The PDK used here is IHP SG13G2 with a modified .lib file: the timing, capacitance and power values were changed, while the .lef, .gds and wire RC files are unchanged. All results below are for the modified .lib, and differ from what the original PDK gives.

==> src/rtl/fpsqrt_sp_pkg.sv <==
// ============================================================================
// Module : fpsqrt_sp_pkg
// Brief  : FloPoCo single-precision result types and IEEE-754 conversion.
// Rev    : 1.0  initial release
// ============================================================================
`default_nettype none

package fpsqrt_sp_pkg;

    typedef enum logic [1:0] {
        EXN_ZERO   = 2'b00,
        EXN_NORMAL = 2'b01,
        EXN_INF    = 2'b10,
        EXN_NAN    = 2'b11
    } flopoco_exn_t;

    typedef struct packed {
        flopoco_exn_t exn;
        logic         sign;
        logic [7:0]   exp;
        logic [22:0]  frac;
    } flopoco_sp_t;

    localparam logic [31:0] IEEE_QNAN = 32'h7FC00000;

    function automatic logic [31:0] flopoco_to_ieee(input flopoco_sp_t r);
        logic [31:0] res;
        case (r.exn)
            EXN_ZERO:   res = {r.sign, 31'b0};
            EXN_NORMAL: res = {r.sign, r.exp, r.frac};
            EXN_INF:    res = {r.sign, 8'hFF, 23'b0};
            default:    res = IEEE_QNAN;
        endcase
        return res;
    endfunction

endpackage

`default_nettype wire

==> src/rtl/fpsqrt_sp_collect_if.sv <==
// ============================================================================
// Module : fpsqrt_sp_collect_if
// Brief  : Operand/ce/result bundle between core, collector and consumer.
//          out_nv exists only when FPSQRT_COLLECT_FLAGS_EN is defined.
// Rev    : 1.0  initial release
// ============================================================================
`default_nettype none

interface fpsqrt_sp_collect_if;

    logic        in_valid;
    logic        in_ready;
    logic        ce;
    logic [33:0] core_r;
    logic        out_valid;
    logic        out_ready;
    logic [31:0] out_data;
`ifdef FPSQRT_COLLECT_FLAGS_EN
    logic        out_nv;

    modport slave  (input  in_valid, core_r, out_ready,
                    output in_ready, ce, out_valid, out_data, out_nv);
    modport master (output in_valid, core_r, out_ready,
                    input  in_ready, ce, out_valid, out_data, out_nv);
`else
    modport slave  (input  in_valid, core_r, out_ready,
                    output in_ready, ce, out_valid, out_data);
    modport master (output in_valid, core_r, out_ready,
                    input  in_ready, ce, out_valid, out_data);
`endif

endinterface

`default_nettype wire

==> src/rtl/fpsqrt_sp_res_fifo.sv <==
// ============================================================================
// Module : fpsqrt_sp_res_fifo
// Brief  : Synchronous result FIFO; push and pop may coincide when full.
// Rev    : 1.0  initial release
// ============================================================================
`default_nettype none

module fpsqrt_sp_res_fifo #(
    parameter int WIDTH = 32,
    parameter int DEPTH = 4
) (
    input  wire logic             clk,
    input  wire logic             rst_n,
    input  wire logic             push_i,
    input  wire logic [WIDTH-1:0] wdata_i,
    input  wire logic             pop_i,
    output logic      [WIDTH-1:0] rdata_o,
    output logic                  full_o,
    output logic                  empty_o
);

    localparam int AW = $clog2(DEPTH);
    localparam int CW = AW + 1;

    logic [WIDTH-1:0] mem_q [DEPTH];
    logic [AW-1:0]    wr_ptr_q, rd_ptr_q;
    logic [CW-1:0]    count_q, count_d;
    logic             do_push, do_pop;

    assign full_o  = (count_q == CW'(DEPTH));
    assign empty_o = (count_q == '0);
    assign do_pop  = pop_i & ~empty_o;
    // A full FIFO still accepts a push when the head leaves on the same edge.
    assign do_push = push_i & (~full_o | do_pop);

    always_comb begin
        count_d = count_q;
        case ({do_push, do_pop})
            2'b10:   count_d = count_q + CW'(1);
            2'b01:   count_d = count_q - CW'(1);
            default: count_d = count_q;
        endcase
    end

    always_ff @(posedge clk or negedge rst_n) begin
        if (!rst_n) begin
            wr_ptr_q <= '0;
            rd_ptr_q <= '0;
            count_q  <= '0;
        end else begin
            if (do_push) wr_ptr_q <= wr_ptr_q + AW'(1);
            if (do_pop)  rd_ptr_q <= rd_ptr_q + AW'(1);
            count_q <= count_d;
        end
    end

    always_ff @(posedge clk) begin
        if (do_push) mem_q[wr_ptr_q] <= wdata_i;
    end

    assign rdata_o = empty_o ? '0 : mem_q[rd_ptr_q];

endmodule

`default_nettype wire

==> src/rtl/fpsqrt_sp_collect.sv <==
// ============================================================================
// Module : fpsqrt_sp_collect
// Brief  : Result stage of the sqrt pipeline: slot tracking, core ce/stall,
//          FloPoCo->IEEE conversion, result FIFO. Option: FPSQRT_COLLECT_FLAGS_EN.
// Rev    : 1.0  initial release
// ============================================================================
`default_nettype none

module fpsqrt_sp_collect
    import fpsqrt_sp_pkg::*;
#(
    parameter int NUM_STAGES = 8,
    parameter int FIFO_DEPTH = 4
) (
    input  wire logic           clk,
    input  wire logic           rst_n,
    fpsqrt_sp_collect_if.slave  bus
);

`ifdef FPSQRT_COLLECT_FLAGS_EN
    localparam int ENTRY_W = 33;
`else
    localparam int ENTRY_W = 32;
`endif

    logic [NUM_STAGES-1:0] vld_sr_q, vld_sr_d;
    logic                  live, fifo_full, fifo_empty, pop, push, ce;
    flopoco_sp_t           res;
    logic [ENTRY_W-1:0]    wdata, rdata;

    assign res  = flopoco_sp_t'(bus.core_r);
    assign live = vld_sr_q[NUM_STAGES-1];
    assign pop  = ~fifo_empty & bus.out_ready;
    // Freeze the core only when a live result has nowhere to go this cycle.
    assign ce   = ~(live & fifo_full & ~pop);
    assign push = ce & live;

    always_comb begin
        vld_sr_d = vld_sr_q;
        if (ce) vld_sr_d = (vld_sr_q << 1) | NUM_STAGES'(bus.in_valid);
    end

    always_ff @(posedge clk or negedge rst_n) begin
        if (!rst_n) vld_sr_q <= '0;
        else        vld_sr_q <= vld_sr_d;
    end

`ifdef FPSQRT_COLLECT_FLAGS_EN
    assign wdata      = {res.exn == EXN_NAN, flopoco_to_ieee(res)};
    assign bus.out_nv = rdata[32];
`else
    assign wdata      = flopoco_to_ieee(res);
`endif

    fpsqrt_sp_res_fifo #(
        .WIDTH (ENTRY_W),
        .DEPTH (FIFO_DEPTH)
    ) u_fifo (
        .clk     (clk),
        .rst_n   (rst_n),
        .push_i  (push),
        .wdata_i (wdata),
        .pop_i   (pop),
        .rdata_o (rdata),
        .full_o  (fifo_full),
        .empty_o (fifo_empty)
    );

    assign bus.ce        = ce;
    assign bus.in_ready  = ce;
    assign bus.out_valid = ~fifo_empty;
    assign bus.out_data  = rdata[31:0];

endmodule

`default_nettype wire
==> src/flat_wrapper.sv <==
// flat-port wrapper written by rule: the top's interface ports become plain ports
module fpsqrt_sp_collect_flat import fpsqrt_sp_pkg::*;
#(
    parameter int NUM_STAGES = 8,
    parameter int FIFO_DEPTH = 4
)
  (clk, rst_n, bus_in_valid, bus_core_r, bus_out_ready, bus_in_ready, bus_ce, bus_out_valid, bus_out_data);
  fpsqrt_sp_collect_if bus_i ();
  input  wire logic clk;
  input  wire logic rst_n;
  input wire logic [$bits(bus_i.in_valid)-1:0] bus_in_valid;
  input wire logic [$bits(bus_i.core_r)-1:0] bus_core_r;
  input wire logic [$bits(bus_i.out_ready)-1:0] bus_out_ready;
  output wire logic [$bits(bus_i.in_ready)-1:0] bus_in_ready;
  output wire logic [$bits(bus_i.ce)-1:0] bus_ce;
  output wire logic [$bits(bus_i.out_valid)-1:0] bus_out_valid;
  output wire logic [$bits(bus_i.out_data)-1:0] bus_out_data;
  assign bus_i.in_valid = bus_in_valid;
  assign bus_i.core_r = bus_core_r;
  assign bus_i.out_ready = bus_out_ready;
  assign bus_in_ready = bus_i.in_ready;
  assign bus_ce = bus_i.ce;
  assign bus_out_valid = bus_i.out_valid;
  assign bus_out_data = bus_i.out_data;
  fpsqrt_sp_collect #(.NUM_STAGES(NUM_STAGES), .FIFO_DEPTH(FIFO_DEPTH)) u_core (.clk(clk), .rst_n(rst_n), .bus(bus_i));
endmodule
==> config.mk <==
export PLATFORM = ihp-sg13g2
export DESIGN_NAME = fpsqrt_sp_collect_flat
export DESIGN_NICKNAME = d
export VERILOG_FILES = /design/src/rtl/fpsqrt_sp_pkg.sv /design/src/rtl/fpsqrt_sp_collect_if.sv /design/src/rtl/fpsqrt_sp_res_fifo.sv /design/src/rtl/fpsqrt_sp_collect.sv /design/src/flat_wrapper.sv
export SDC_FILE = /design/constraint.sdc
export NUM_CORES = 1
export LEC_CHECK = 0
export ABC_AREA = 0
export BUFFER_PORTS_ARGS = -buffer_cell sg13g2_buf_4
export CAP_MARGIN = 20
export CORE_ASPECT_RATIO = 0.9
export CORE_MARGIN = 18
export CORE_UTILIZATION = 39
export CTS_CLUSTER_DIAMETER = 50
export DETAILED_ROUTE_END_ITERATION = 8
export GPL_TIMING_DRIVEN = 0
export LIB_FILES = /design/modified/sg13g2_stdcell_typ_1p20V_25C.lib
export RECOVER_POWER = 25
export SLEW_MARGIN = 0
export SYNTH_ARGS = -nofsm -noshare
export SYNTH_HDL_FRONTEND = slang
export SYNTH_HIERARCHICAL = 1
export SYNTH_SLANG_ARGS = --single-unit
==> constraint.sdc <==
create_clock -name clk -period 1.8 [get_ports clk]
set_input_delay 0 -clock clk [delete_from_list [all_inputs] [get_ports clk]]
set_output_delay 0 -clock clk [all_outputs]
set_load 0.1 [all_outputs]
==> ihp-sg13g2_excerpts/config.mk <==
# Some lines of ihp-sg13g2/config.mk
# The design's config.mk overrides what is set with ?=.
export DONT_USE_CELLS += \
sg13g2_lgcp_1 \
sg13g2_sighold \
sg13g2_slgcp_1 \
sg13g2_dfrbp_2
export MIN_ROUTING_LAYER    ?= Metal2
export MAX_ROUTING_LAYER    ?= Metal5
==> ihp-sg13g2_excerpts/tech.lef <==
# Some lines of ihp-sg13g2/lef/sg13g2_tech.lef
LAYER Metal2
  TYPE ROUTING ;
  DIRECTION VERTICAL ;
  PITCH 0.48 ;
  WIDTH 0.20 ;
END Metal2
LAYER Metal3
  TYPE ROUTING ;
  DIRECTION HORIZONTAL ;
  PITCH 0.42 ;
  WIDTH 0.20 ;
END Metal3
LAYER Metal4
  TYPE ROUTING ;
  DIRECTION VERTICAL ;
  PITCH 0.48 ;
  WIDTH 0.20 ;
END Metal4
LAYER Metal5
  TYPE ROUTING ;
  DIRECTION HORIZONTAL ;
  PITCH 0.42 ;
  WIDTH 0.20 ;
END Metal5
# Some lines of ihp-sg13g2/lef/sg13g2_stdcell.lef
SITE CoreSite
  CLASS CORE ;
  SIZE 0.48 BY 3.78 ;
END CoreSite
==> ihp-sg13g2_excerpts/setRC.tcl <==
# Some lines of ihp-sg13g2/setRC.tcl
# kohm/um and pF/um, for estimates until the routed wires are extracted.
set_layer_rc -layer Metal2 -resistance 2.53519E-03 -capacitance 1.69121E-04
set_layer_rc -layer Metal3 -resistance 1.54329E-03 -capacitance 1.82832E-04
set_layer_rc -layer Metal4 -resistance 6.31424E-04 -capacitance 1.66454E-04
set_layer_rc -layer Metal5 -resistance 6.84051E-04 -capacitance 8.57431E-05
set_wire_rc -signal -resistance 2.07259E-03 -capacitance 1.73072E-04
set_wire_rc -clock -resistance 2.48603E-03 -capacitance 1.44812E-04
==> ihp-sg13g2_excerpts/modified/cells.lib <==
/* modified .lib (not the original values) */
/* An excerpt, not the whole library; the values are the modified ones that the flow read. It holds,
   for a selection of cell families, the type with the most instances after synthesis. Some cells of
   the worst setup path after layout are included. Some of that path's arcs have their delay table,
   with only the index points near the path's slews and loads. Of an arc's conditions, only those
   that set its delay on the path are kept. Further tables are examples, with their first few index
   points only. Other cells, attributes and tables are omitted. */
/* /design/modified/sg13g2_stdcell_typ_1p20V_25C.lib (modified) */
library (sg13g2_stdcell_typ_1p20V_25C) {
  delay_model : table_lookup;
  capacitive_load_unit (1,pf);
  leakage_power_unit : "1pW";
  time_unit : "1ns";
  voltage_unit : "1V";
  nom_voltage : 1.2;
  power_lut_template (POWER_7x7ds1) {
    variable_1 : input_transition_time;
    variable_2 : total_output_net_capacitance;
  }
  lu_table_template (TIMING_DELAY_7x7ds1) {
    variable_1 : input_net_transition;
    variable_2 : total_output_net_capacitance;
  }
  power_lut_template (passive_POWER_7x1ds1) {
    variable_1 : input_transition_time;
  }
  cell (sg13g2_a21o_1) {
    area : 12.7008;
    cell_leakage_power : 140.883;
    pin (X) {
      direction : "output";
      function : "((A1*A2)+B1)";
    }
    pin (A1) {
      direction : "input";
      capacitance : 0.00277193;
    }
    pin (A2) {
      direction : "input";
      capacitance : 0.00286349;
    }
    pin (B1) {
      direction : "input";
      capacitance : 0.00268426;
    }
  }
  cell (sg13g2_a21oi_2) {
    area : 14.5152;
    pin (Y) {
      direction : "output";
      function : "!((A1*A2)+B1)";
      timing () {
        related_pin : "A2";
        timing_sense : negative_unate;
        timing_type : combinational;
        cell_rise (TIMING_DELAY_7x7ds1) {
          index_1 ("0.0186, 0.0966, 0.174");
          index_2 ("0.001, 0.0468, 0.078");
          values ( \
            "0.0489556, 0.178294, 0.265011", \
            "0.0754067, 0.210102, 0.29694", \
            "0.0907537, 0.236823, 0.32455" \
          );
        }
      }
    }
    pin (A1) {
      direction : "input";
      capacitance : 0.0059293;
    }
    pin (A2) {
      direction : "input";
      capacitance : 0.00620189;
    }
    pin (B1) {
      direction : "input";
      capacitance : 0.00575291;
    }
  }
  cell (sg13g2_and2_1) {
    area : 9.072;
    cell_leakage_power : 111.464;
    pin (X) {
      direction : "output";
      function : "(A*B)";
      timing () {
        related_pin : "A";
        timing_sense : positive_unate;
        timing_type : combinational;
        cell_rise (TIMING_DELAY_7x7ds1) {
          index_1 ("0.0186, 0.0966, 0.174");
          index_2 ("0.001, 0.0234");
          values ( \
            "0.0729272, 0.14859", \
            "0.108336, 0.18507", \
            "0.131572, 0.209215" \
          );
        }
      }
    }
    pin (A) {
      direction : "input";
      capacitance : 0.00274596;
    }
    pin (B) {
      direction : "input";
      capacitance : 0.00273901;
    }
  }
  cell (sg13g2_buf_2) {
    area : 9.072;
    pin (X) {
      direction : "output";
      function : "A";
      timing () {
        related_pin : "A";
        timing_sense : positive_unate;
        timing_type : combinational;
        cell_fall (TIMING_DELAY_7x7ds1) {
          index_1 ("0.0186, 0.0966");
          index_2 ("0.001, 0.0468");
          values ( \
            "0.0561639, 0.112763", \
            "0.0895424, 0.147337" \
          );
        }
      }
    }
    pin (A) {
      direction : "input";
      capacitance : 0.0021216;
    }
  }
  cell (sg13g2_buf_8) {
    area : 23.5872;
    cell_leakage_power : 380.98;
    pin (X) {
      direction : "output";
      function : "A";
    }
    pin (A) {
      direction : "input";
      capacitance : 0.00693828;
    }
  }
  cell (sg13g2_dfrbpq_1) {
    area : 48.9888;
    cell_leakage_power : 444.149;
    pin (Q) {
      direction : "output";
      function : "IQ";
    }
    pin (CLK) {
      direction : "input";
      capacitance : 0.00282507;
      internal_power () {
        rise_power (passive_POWER_7x1ds1) {
          index_1 ("0.0186, 0.0966");
          values ( \
            "0.00894791, 0.00863501" \
          );
        }
      }
    }
    pin (D) {
      direction : "input";
      capacitance : 0.00144801;
    }
    pin (RESET_B) {
      direction : "input";
      capacitance : 0.00518839;
    }
    ff (IQ,IQN) {
      clear : "RESET_B'";
      clocked_on : "CLK";
      next_state : "D";
    }
  }
  cell (sg13g2_dfrbpq_2) {
    area : 50.8032;
    pin (Q) {
      direction : "output";
      function : "IQ";
      timing () {
        related_pin : "CLK";
        timing_sense : non_unate;
        timing_type : rising_edge;
        cell_rise (TIMING_DELAY_7x7ds1) {
          index_1 ("0.0186, 0.0966");
          index_2 ("0.001, 0.0468");
          values ( \
            "0.1993, 0.284702", \
            "0.243983, 0.329374" \
          );
        }
      }
    }
    pin (CLK) {
      direction : "input";
      capacitance : 0.00283464;
    }
    pin (D) {
      direction : "input";
      capacitance : 0.00145175;
    }
    pin (RESET_B) {
      direction : "input";
      capacitance : 0.00523333;
    }
    ff (IQ,IQN) {
      clear : "RESET_B'";
      clocked_on : "CLK";
      next_state : "D";
    }
  }
  cell (sg13g2_inv_1) {
    area : 5.4432;
    cell_leakage_power : 30.2415;
    pin (Y) {
      direction : "output";
      function : "!(A)";
      timing () {
        related_pin : "A";
        timing_sense : negative_unate;
        timing_type : combinational;
        cell_rise (TIMING_DELAY_7x7ds1) {
          index_1 ("0.0186, 0.0966, 0.174");
          index_2 ("0.001, 0.0234");
          values ( \
            "0.0217986, 0.0899907", \
            "0.0422234, 0.135022", \
            "0.0524269, 0.170692" \
          );
        }
      }
    }
    pin (A) {
      direction : "input";
      capacitance : 0.00203589;
    }
  }
  cell (sg13g2_mux2_1) {
    area : 18.144;
    cell_leakage_power : 113.316;
    pin (X) {
      direction : "output";
      function : "(!S*A0)+(S*A1)";
      timing () {
        related_pin : "S";
        timing_sense : negative_unate;
        timing_type : combinational;
        when : "(A0 * !A1)";
        cell_fall (TIMING_DELAY_7x7ds1) {
          index_1 ("0.0186, 0.0966, 0.174");
          index_2 ("0.001, 0.0234, 0.039");
          values ( \
            "0.217613, 0.321354, 0.378073", \
            "0.270027, 0.373655, 0.430566", \
            "0.303428, 0.40687, 0.464015" \
          );
        }
      }
      internal_power () {
        related_pin : "S";
        rise_power (POWER_7x7ds1) {
          index_1 ("0.0186, 0.0966");
          index_2 ("0.001, 0.0234");
          values ( \
            "0.0109829, 0.0114434", \
            "0.0108724, 0.0113095" \
          );
        }
      }
    }
    pin (A0) {
      direction : "input";
      capacitance : 0.00205761;
    }
    pin (A1) {
      direction : "input";
      capacitance : 0.00213461;
    }
    pin (S) {
      direction : "input";
      capacitance : 0.00373723;
    }
  }
  cell (sg13g2_nand2b_2) {
    area : 14.5152;
    pin (Y) {
      direction : "output";
      function : "!(!A_N*B)";
      timing () {
        related_pin : "A_N";
        timing_sense : positive_unate;
        timing_type : combinational;
        cell_fall (TIMING_DELAY_7x7ds1) {
          index_1 ("0.0186, 0.0966, 0.174");
          index_2 ("0.001, 0.0468");
          values ( \
            "0.109478, 0.244703", \
            "0.159103, 0.29462", \
            "0.193101, 0.330286" \
          );
        }
      }
    }
    pin (A_N) {
      direction : "input";
      capacitance : 0.00191372;
    }
    pin (B) {
      direction : "input";
      capacitance : 0.00488562;
    }
  }
  cell (sg13g2_nand3b_1) {
    area : 12.7008;
    cell_leakage_power : 67.262;
    pin (Y) {
      direction : "output";
      function : "!(!A_N*B*C)";
    }
    pin (A_N) {
      direction : "input";
      capacitance : 0.00193363;
    }
    pin (B) {
      direction : "input";
      capacitance : 0.00258659;
    }
    pin (C) {
      direction : "input";
      capacitance : 0.00260116;
    }
  }
  cell (sg13g2_nor2b_1) {
    area : 9.072;
    cell_leakage_power : 72.9445;
    pin (Y) {
      direction : "output";
      function : "!(A+!B_N)";
      internal_power () {
        related_pin : "B_N";
        rise_power (POWER_7x7ds1) {
          index_1 ("0.0186, 0.0966");
          index_2 ("0.001, 0.0234, 0.039");
          values ( \
            "0.00585023, 0.00607449, 0.00605848", \
            "0.00571664, 0.0060037, 0.00612931" \
          );
        }
      }
    }
    pin (A) {
      direction : "input";
      capacitance : 0.00248496;
    }
    pin (B_N) {
      direction : "input";
      capacitance : 0.00192604;
    }
  }
  cell (sg13g2_nor2b_2) {
    area : 12.7008;
    pin (Y) {
      direction : "output";
      function : "!(A+!B_N)";
      timing () {
        related_pin : "B_N";
        timing_sense : positive_unate;
        timing_type : combinational;
        cell_rise (TIMING_DELAY_7x7ds1) {
          index_1 ("0.0186, 0.0966");
          index_2 ("0.001, 0.0468");
          values ( \
            "0.113123, 0.308134", \
            "0.167881, 0.363063" \
          );
        }
      }
    }
    pin (A) {
      direction : "input";
      capacitance : 0.0048209;
    }
    pin (B_N) {
      direction : "input";
      capacitance : 0.0022784;
    }
  }
  cell (sg13g2_o21ai_1) {
    area : 9.072;
    cell_leakage_power : 102.578;
    pin (Y) {
      direction : "output";
      function : "!((A1+A2)*B1)";
      timing () {
        related_pin : "A1";
        timing_sense : negative_unate;
        timing_type : combinational;
        cell_rise (TIMING_DELAY_7x7ds1) {
          index_1 ("0.0186, 0.0966, 0.174");
          index_2 ("0.001, 0.0234, 0.039");
          values ( \
            "0.108952, 0.364512, 0.539504", \
            "0.155418, 0.417332, 0.592785", \
            "0.185631, 0.462537, 0.638632" \
          );
        }
      }
    }
    pin (A1) {
      direction : "input";
      capacitance : 0.00279839;
    }
    pin (A2) {
      direction : "input";
      capacitance : 0.0027727;
    }
    pin (B1) {
      direction : "input";
      capacitance : 0.00266399;
    }
  }
  cell (sg13g2_or2_2) {
    area : 10.8864;
    cell_leakage_power : 95.8278;
    pin (X) {
      direction : "output";
      function : "(A+B)";
      timing () {
        related_pin : "A";
        timing_sense : positive_unate;
        timing_type : combinational;
        cell_rise (TIMING_DELAY_7x7ds1) {
          index_1 ("0.0186, 0.0966");
          index_2 ("0.001, 0.0468, 0.078");
          values ( \
            "0.0719036, 0.149242, 0.196388", \
            "0.116772, 0.19494, 0.242068" \
          );
        }
      }
    }
    pin (A) {
      direction : "input";
      capacitance : 0.00174382;
    }
    pin (B) {
      direction : "input";
      capacitance : 0.00162138;
    }
  }
  cell (sg13g2_tiehi) {
    area : 7.2576;
    cell_leakage_power : 49.9368;
    pin (L_HI) {
      direction : "output";
      function : "1";
    }
  }
  cell (sg13g2_xnor2_1) {
    area : 14.5152;
    cell_leakage_power : 159.709;
    pin (Y) {
      direction : "output";
      function : "!(A^B)";
      timing () {
        related_pin : "A";
        timing_sense : non_unate;
        timing_type : combinational;
        cell_rise (TIMING_DELAY_7x7ds1) {
          index_1 ("0.0186, 0.0966");
          index_2 ("0.001, 0.0234");
          values ( \
            "0.0538521, 0.184551", \
            "0.0811184, 0.216397" \
          );
        }
      }
    }
    pin (A) {
      direction : "input";
      capacitance : 0.00399147;
    }
    pin (B) {
      direction : "input";
      capacitance : 0.0036127;
    }
  }
}
(results with the modified .lib)
The excerpt's cells in the synthesized netlist
cells by type
  cell                           number  total area (µm²)
  dfrbpq_1                       143     7,005.4
  mux2_1                         135     2,449.4
  nor2b_1                        35      317.5
  and2_1                         24      217.7
  buf_8                          11      259.5
  a21o_1                         8       101.6
  inv_1                          7       38.1
  buf_2                          4       36.3
  xnor2_1                        3       43.5
  nand3b_1                       3       38.1
  o21ai_1                        3       27.2
  nor2b_2                        2       25.4
  a21oi_2                        1       14.5
  nand2b_2                       1       14.5
  or2_2                          1       10.9
  tiehi                          1       7.3
  types not in the excerpt (17)  83      2,028.5
  total                          465     12,635.4

Slew, load and delay along the final worst setup path
Loads are pin plus wire capacitance. Wire resistance can move a delay away from a plain table lookup.

launch
  kind = reg-to-reg
  clock arrival at the launching flip-flop = 0.3068 ns

arcs
  cell      timing arc  transitions  input wire delay (ns)  input slew (ns)  fanout  load (pF)  arc delay (ns)
  dfrbpq_2  CLK->Q      rise->rise   0.0000                 0.0252           2       0.0148     0.2288
  nor3_2    A->Y        rise->fall   0.0003                 0.0515           1       0.0059     0.0658
  buf_2     A->X        fall->fall   0.0001                 0.0443           3       0.0155     0.0852
  nand2b_2  A_N->Y      fall->fall   0.0002                 0.0334           3       0.0175     0.1676
  a21oi_2   A2->Y       fall->rise   0.0002                 0.0840           2       0.0123     0.1040
  buf_8     A->X        rise->rise   0.0002                 0.0749           4       0.0198     0.0833
  nand2_2   B->Y        rise->fall   0.0002                 0.0236           1       0.0067     0.0619
  a21oi_2   B1->Y       fall->rise   0.0000                 0.0568           3       0.0130     0.0864
  nor2b_2   B_N->Y      rise->rise   0.0002                 0.0784           1       0.0076     0.1832
  buf_8     A->X        rise->rise   0.0000                 0.0868           5       0.0569     0.1017
  buf_16    A->X        rise->rise   0.0010                 0.0390           2       0.0241     0.0647
  buf_2     A->X        rise->rise   0.0004                 0.0192           2       0.0196     0.0777
  mux2_1    S->X        rise->fall   0.0006                 0.0456           1       0.0036     0.2477

end of the path
  arrival time = 1.8683 ns
  data required time = 1.9556 ns
  slack = 0.0874 ns

(results with the modified .lib)
==> impl_summary.log <==
[metrics] warnings from Yosys: 5
[metrics] leading cell types by total area after synthesis: dfrbpq_1, mux2_1, mux4_1
[metrics] starting utilization of the core area: 40.2%
[metrics] number of slew-limit violations in the final report: 0
[metrics] number of instances in the synthesized netlist: 465
[metrics] number of H-tree levels: 5
[metrics] setup_tns: 0 ns
[metrics] final setup violation count: 0
[metrics] number of standard-cell rows in the floorplan: 44
[metrics] number of antenna violations at the first check in global routing: 0
[metrics] Top Ports: 73
[metrics] core region area: 31,500 µm²
[metrics] delay of the slowest cell on the worst path: 0.25 ns
[metrics] hold endpoint: u_core/u_fifo/mem_q[3][31]$_DFFE_PP_
[metrics] post-route worst setup slack: 0.0873 ns
[metrics] cell class contributing the biggest share of worst-path delay: simple AND/OR/NAND/NOR gates
[metrics] register-to-register setup slack: 0.09 ns
[metrics] Synth top area share: 55.4%
[metrics] number of hold-slack violations in the final timing report: 0
[metrics] DRC violation count after routing: 0
[metrics] clk root buf: buf_8
[metrics] placed instance area: 14,800 µm²
[metrics] Post-DRT Antenna Nets: 0
[metrics] Detailed Route WL: 24,300 µm
[metrics] maxcap violations: 0
[metrics] Post-synth top flop: dfrbpq_1
[metrics] die area: 46,700 µm²
[metrics] Initial DRC Count: 142
[metrics] Switching Fraction: 30.0%
[metrics] share of layout cells above drive strength 1: 25.8%
[metrics] half-perimeter wire length of the detailed placement result: 17,700 µm
[metrics] remaining global-route overflow: 0
[metrics] leakage power: 846 nW
[metrics] post-synthesis average cell area: 27.2 µm²
[metrics] number of max-fanout violations in the final report: 1
[metrics] final antenna diode count: 0
[metrics] pin count of the biggest net entering global routing: 17
[metrics] post-route cell area: 17,300 µm²
[metrics] cell at the slowest stage of the critical path: mux2_1
[metrics] internal portion of total power: 10.9 mW
[metrics] wire length of the first global-routing pass: 37,400 µm
[metrics] outcome: complete, but fails checks
[metrics] fill cell count: 1,590
[metrics] die extent in y: 207 µm
[metrics] clock period minus worst slack: 1.71 ns
[metrics] peak supply drop: 23.5 mV
[metrics] gp weighted congestion: 0.489
[metrics] clock-pin slew on the worst setup and hold paths: 0.03 ns
[metrics] timing-limited maximum frequency: 0.584 GHz
[metrics] tap cells: 0
[metrics] highest net fanout along the worst path: 5
[metrics] count of buffers from port buffering: 72
[metrics] ordered cell list for the critical path: nor3_2, buf_2, nand2b_2, a21oi_2, buf_8, nand2_2, a21oi_2, nor2b_2, buf_8, buf_16, buf_2, mux2_1
[metrics] dominant combinational cell family by area after synthesis: multiplexers
[metrics] Die X-Extent: 226 µm
[metrics] CTS Sinks: 143
[metrics] portion of total power attributed to the clock network: 21.8%
[metrics] portion of netlist area occupied by mux cells: 29.0%
[metrics] arrival time at the worst endpoint: 1.87 ns
[metrics] origin of the critical flop-to-flop path: u_core/u_fifo/count_q[2]$_DFFE_PN0P_
[metrics] pre-CTS worst setup slack: -0.659 ns
[metrics] iteration count of the initial detailed-routing pass: 4
[metrics] post-DR wirelength/cell: 30.8 µm
[metrics] sequential share of the synthesized area: 55.4%
[metrics] final worst-path cycle share: 95.1%
[metrics] via count of the first global-routing pass: 4,964
[metrics] sw power: 4.69 mW
[metrics] violations in the final reports: max-fanout violations
[metrics] area fraction in and, or, nand and nor cells after synthesis: 6.42%
[metrics] remaining max-slew budget at the tightest pin: 85.6%
[metrics] clock buffer depth: 3
[metrics] parity-gate share of the synthesized area counting xor and xnor cells: 0.574%
[metrics] Post-Syn Area: 12,600 µm²
[metrics] transition time at the pin with the least slew margin: 0.360 ns
[metrics] sequential share of power: 34.4%
[metrics] vias per cell: 5.45
[metrics] number of distinct standard cells referenced by the synthesized netlist: 33
[metrics] Clk Latency, worst-skew pair: 0.31 ns
[metrics] utilization after layout: 54.9%
[metrics] most common cell after layout, fill and taps aside: dfrbpq_1
[metrics] area added between synthesis and finish: 36.6%
[metrics] destination of the worst register-to-register timing path: u_core/u_fifo/mem_q[1][11]$_DFFE_PP_
[metrics] cell taking the most area after synthesis: dfrbpq_1
[metrics] CTS tree: done
[metrics] number of synthesized register bits: 143
[metrics] Metal2 layer wirelength in the final routing: 13,600 µm
[metrics] number of nets at the end of the flow: 815
[metrics] depth of the worst register-to-register path: 12
[metrics] total Metal4 wirelength after detailed routing: 170 µm
[metrics] critical path startpoint category: flop
[metrics] capturing element type of the critical path: flop
[metrics] Hold Crit Depth: 4
[metrics] WL Metal3: 10,500 µm
[metrics] combinational share of power: 43.9%
[metrics] unrepaired setup endpoints after global routing: yes
[metrics] total CTS buffers: 49
[metrics] worst setup path category: flop to flop
[metrics] Power Density: 904 nW/µm²
[metrics] Compound-Gate Fraction of Synth Area: 1.51%
[metrics] required time of the worst setup path: 1.96 ns
[metrics] classification of the worst-slack hold path: input port to flop
[metrics] Layout Skew: 0.00570 ns
[metrics] worst hold path startpoint: bus_core_r[31]
[metrics] GRT Resource Usage Total: 7.16%
[metrics] Crit path buffers/inverters: 5
[metrics] number of vias after detailed routing: 4,307
[metrics] commonest non-fill, non-tap cells in the layout: dfrbpq_1, mux2_1, tiehi, buf_4, buf_8
-- metrics by stage --
stage / hold slack (ns) / total power, mW / instances
final: 0.0632 / 15.6 / 790
after global routing: 0.0581 / 16.3 / 790
after CTS: 0.0306 / 15.6 / 772
after detailed placement: 0.272 / 11.9 / 694
after global placement: 0.267 / 11.7 / 664
after floorplan: 0.115 / 10.5 / 592
-- logic make-up after synthesis --
| family | after synthesis |
|---|---|
| AO/OA/AOI/OAI | 17 |
| multiplexers | 167 |
| AND/OR/NAND/NOR | 86 |
| buffers and inverters | 46 |
| XOR/XNOR | 5 |
| other | 1 |
| flip-flops | 143 |
-- worst max path at each step --
stage | endpoint | depth (start not counted) | startpoint | slack [ns]
3_5_place_dp | u_core/u_fifo/mem_q[0][20]$_DFFE_PP_ | 15 | u_core/u_fifo/count_q[0]$_DFFE_PN0P_ | -0.66
5_1_grt | u_core/u_fifo/mem_q[1][23]$_DFFE_PP_ | 12 | u_core/u_fifo/count_q[0]$_DFFE_PN0P_ | -0.002
4_1_cts | u_core/u_fifo/mem_q[1][23]$_DFFE_PP_ | 14 | u_core/u_fifo/count_q[0]$_DFFE_PN0P_ | 0.002
6_report | u_core/u_fifo/mem_q[1][11]$_DFFE_PP_ | 12 | u_core/u_fifo/count_q[2]$_DFFE_PN0P_ | 0.09
3_3_place_gp | u_core/u_fifo/mem_q[0][2]$_DFFE_PP_ | 13 | u_core/u_fifo/count_q[0]$_DFFE_PN0P_ | -0.29
2_1_floorplan | u_core/u_fifo/mem_q[0][31]$_DFFE_PP_ | 13 | u_core/u_fifo/count_q[0]$_DFFE_PN0P_ | 0.05
-- synth_stat cells, drive strengths merged (3+ instances only) --
master  count
mux2      135
nor2b      37
nand2       4
a21o        8
nand3b      3
nor3        3
o21ai       3
a21oi       5
mux4       32
dfrbpq    143
and2       24
buf        39
nand2b      3
inv         7
xnor2       3
nor2        5
-- power groups by stage --
stage	Combinational, mW	Sequential (mW)	Clock, mW
after detailed placement	6.54	5.40	0
final	6.85	5.37	3.40
after global routing	7.23	5.47	3.60
after CTS	6.82	5.38	3.43
after global placement	6.39	5.32	0
after floorplan	5.26	5.21	0
-- worst register-to-register path: stages, from the launching register on --
cell and delay (ns):
dfrbpq_2 0.23, nor3_2 0.07, buf_2 0.09, nand2b_2 0.17, a21oi_2 0.10, buf_8 0.08
nand2_2 0.06, a21oi_2 0.09, nor2b_2 0.18, buf_8 0.10, buf_16 0.07, buf_2 0.08
mux2_1 0.25
-- layout make-up --
class / count / area (µm²) / area share [%]
Buffer: 33 / 749 / 4.34
Clock buffer: 64 / 1720 / 9.97
Inverter: 7 / 43.5 / 0.252
Multi-Input combinational cell: 275 / 4770 / 27.6
Sequential cell: 143 / 7010 / 40.6
Tie cell: 128 / 929 / 5.38
Timing Repair Buffer: 140 / 2040 / 11.8
-- registers in the layout, indices dropped and copies added (netlist names) --
name and cells:
u_core/u_fifo/mem_q 128, u_core/u_fifo/count_q 3, u_core/u_fifo/wr_ptr_q 2, u_core/vld_sr_q 8, u_core/u_fifo/rd_ptr_q 2
-- routing by layer --
metal	part of all wire, %	up-vias	track usage (%)
Metal1	-	2318	-
Metal3	43	27	11.5
Metal4	0.70	0	0
Metal5	0	-	0
Metal2	56	1962	17.9
-- timing repair --
| action | in CTS | in global routing |
|---|---|---|
| setup buffers | 15 | 21 |
| setup endpoints to repair | 153 | 129 |
| endpoints found under the hold margin | 3 | 0 |
| pin swaps | 4 | 4 |
| hold buffers | 2 | 0 |
| gates resized for setup | 62 | 21 |
Note: power is estimated with default switching activity, not from simulation.
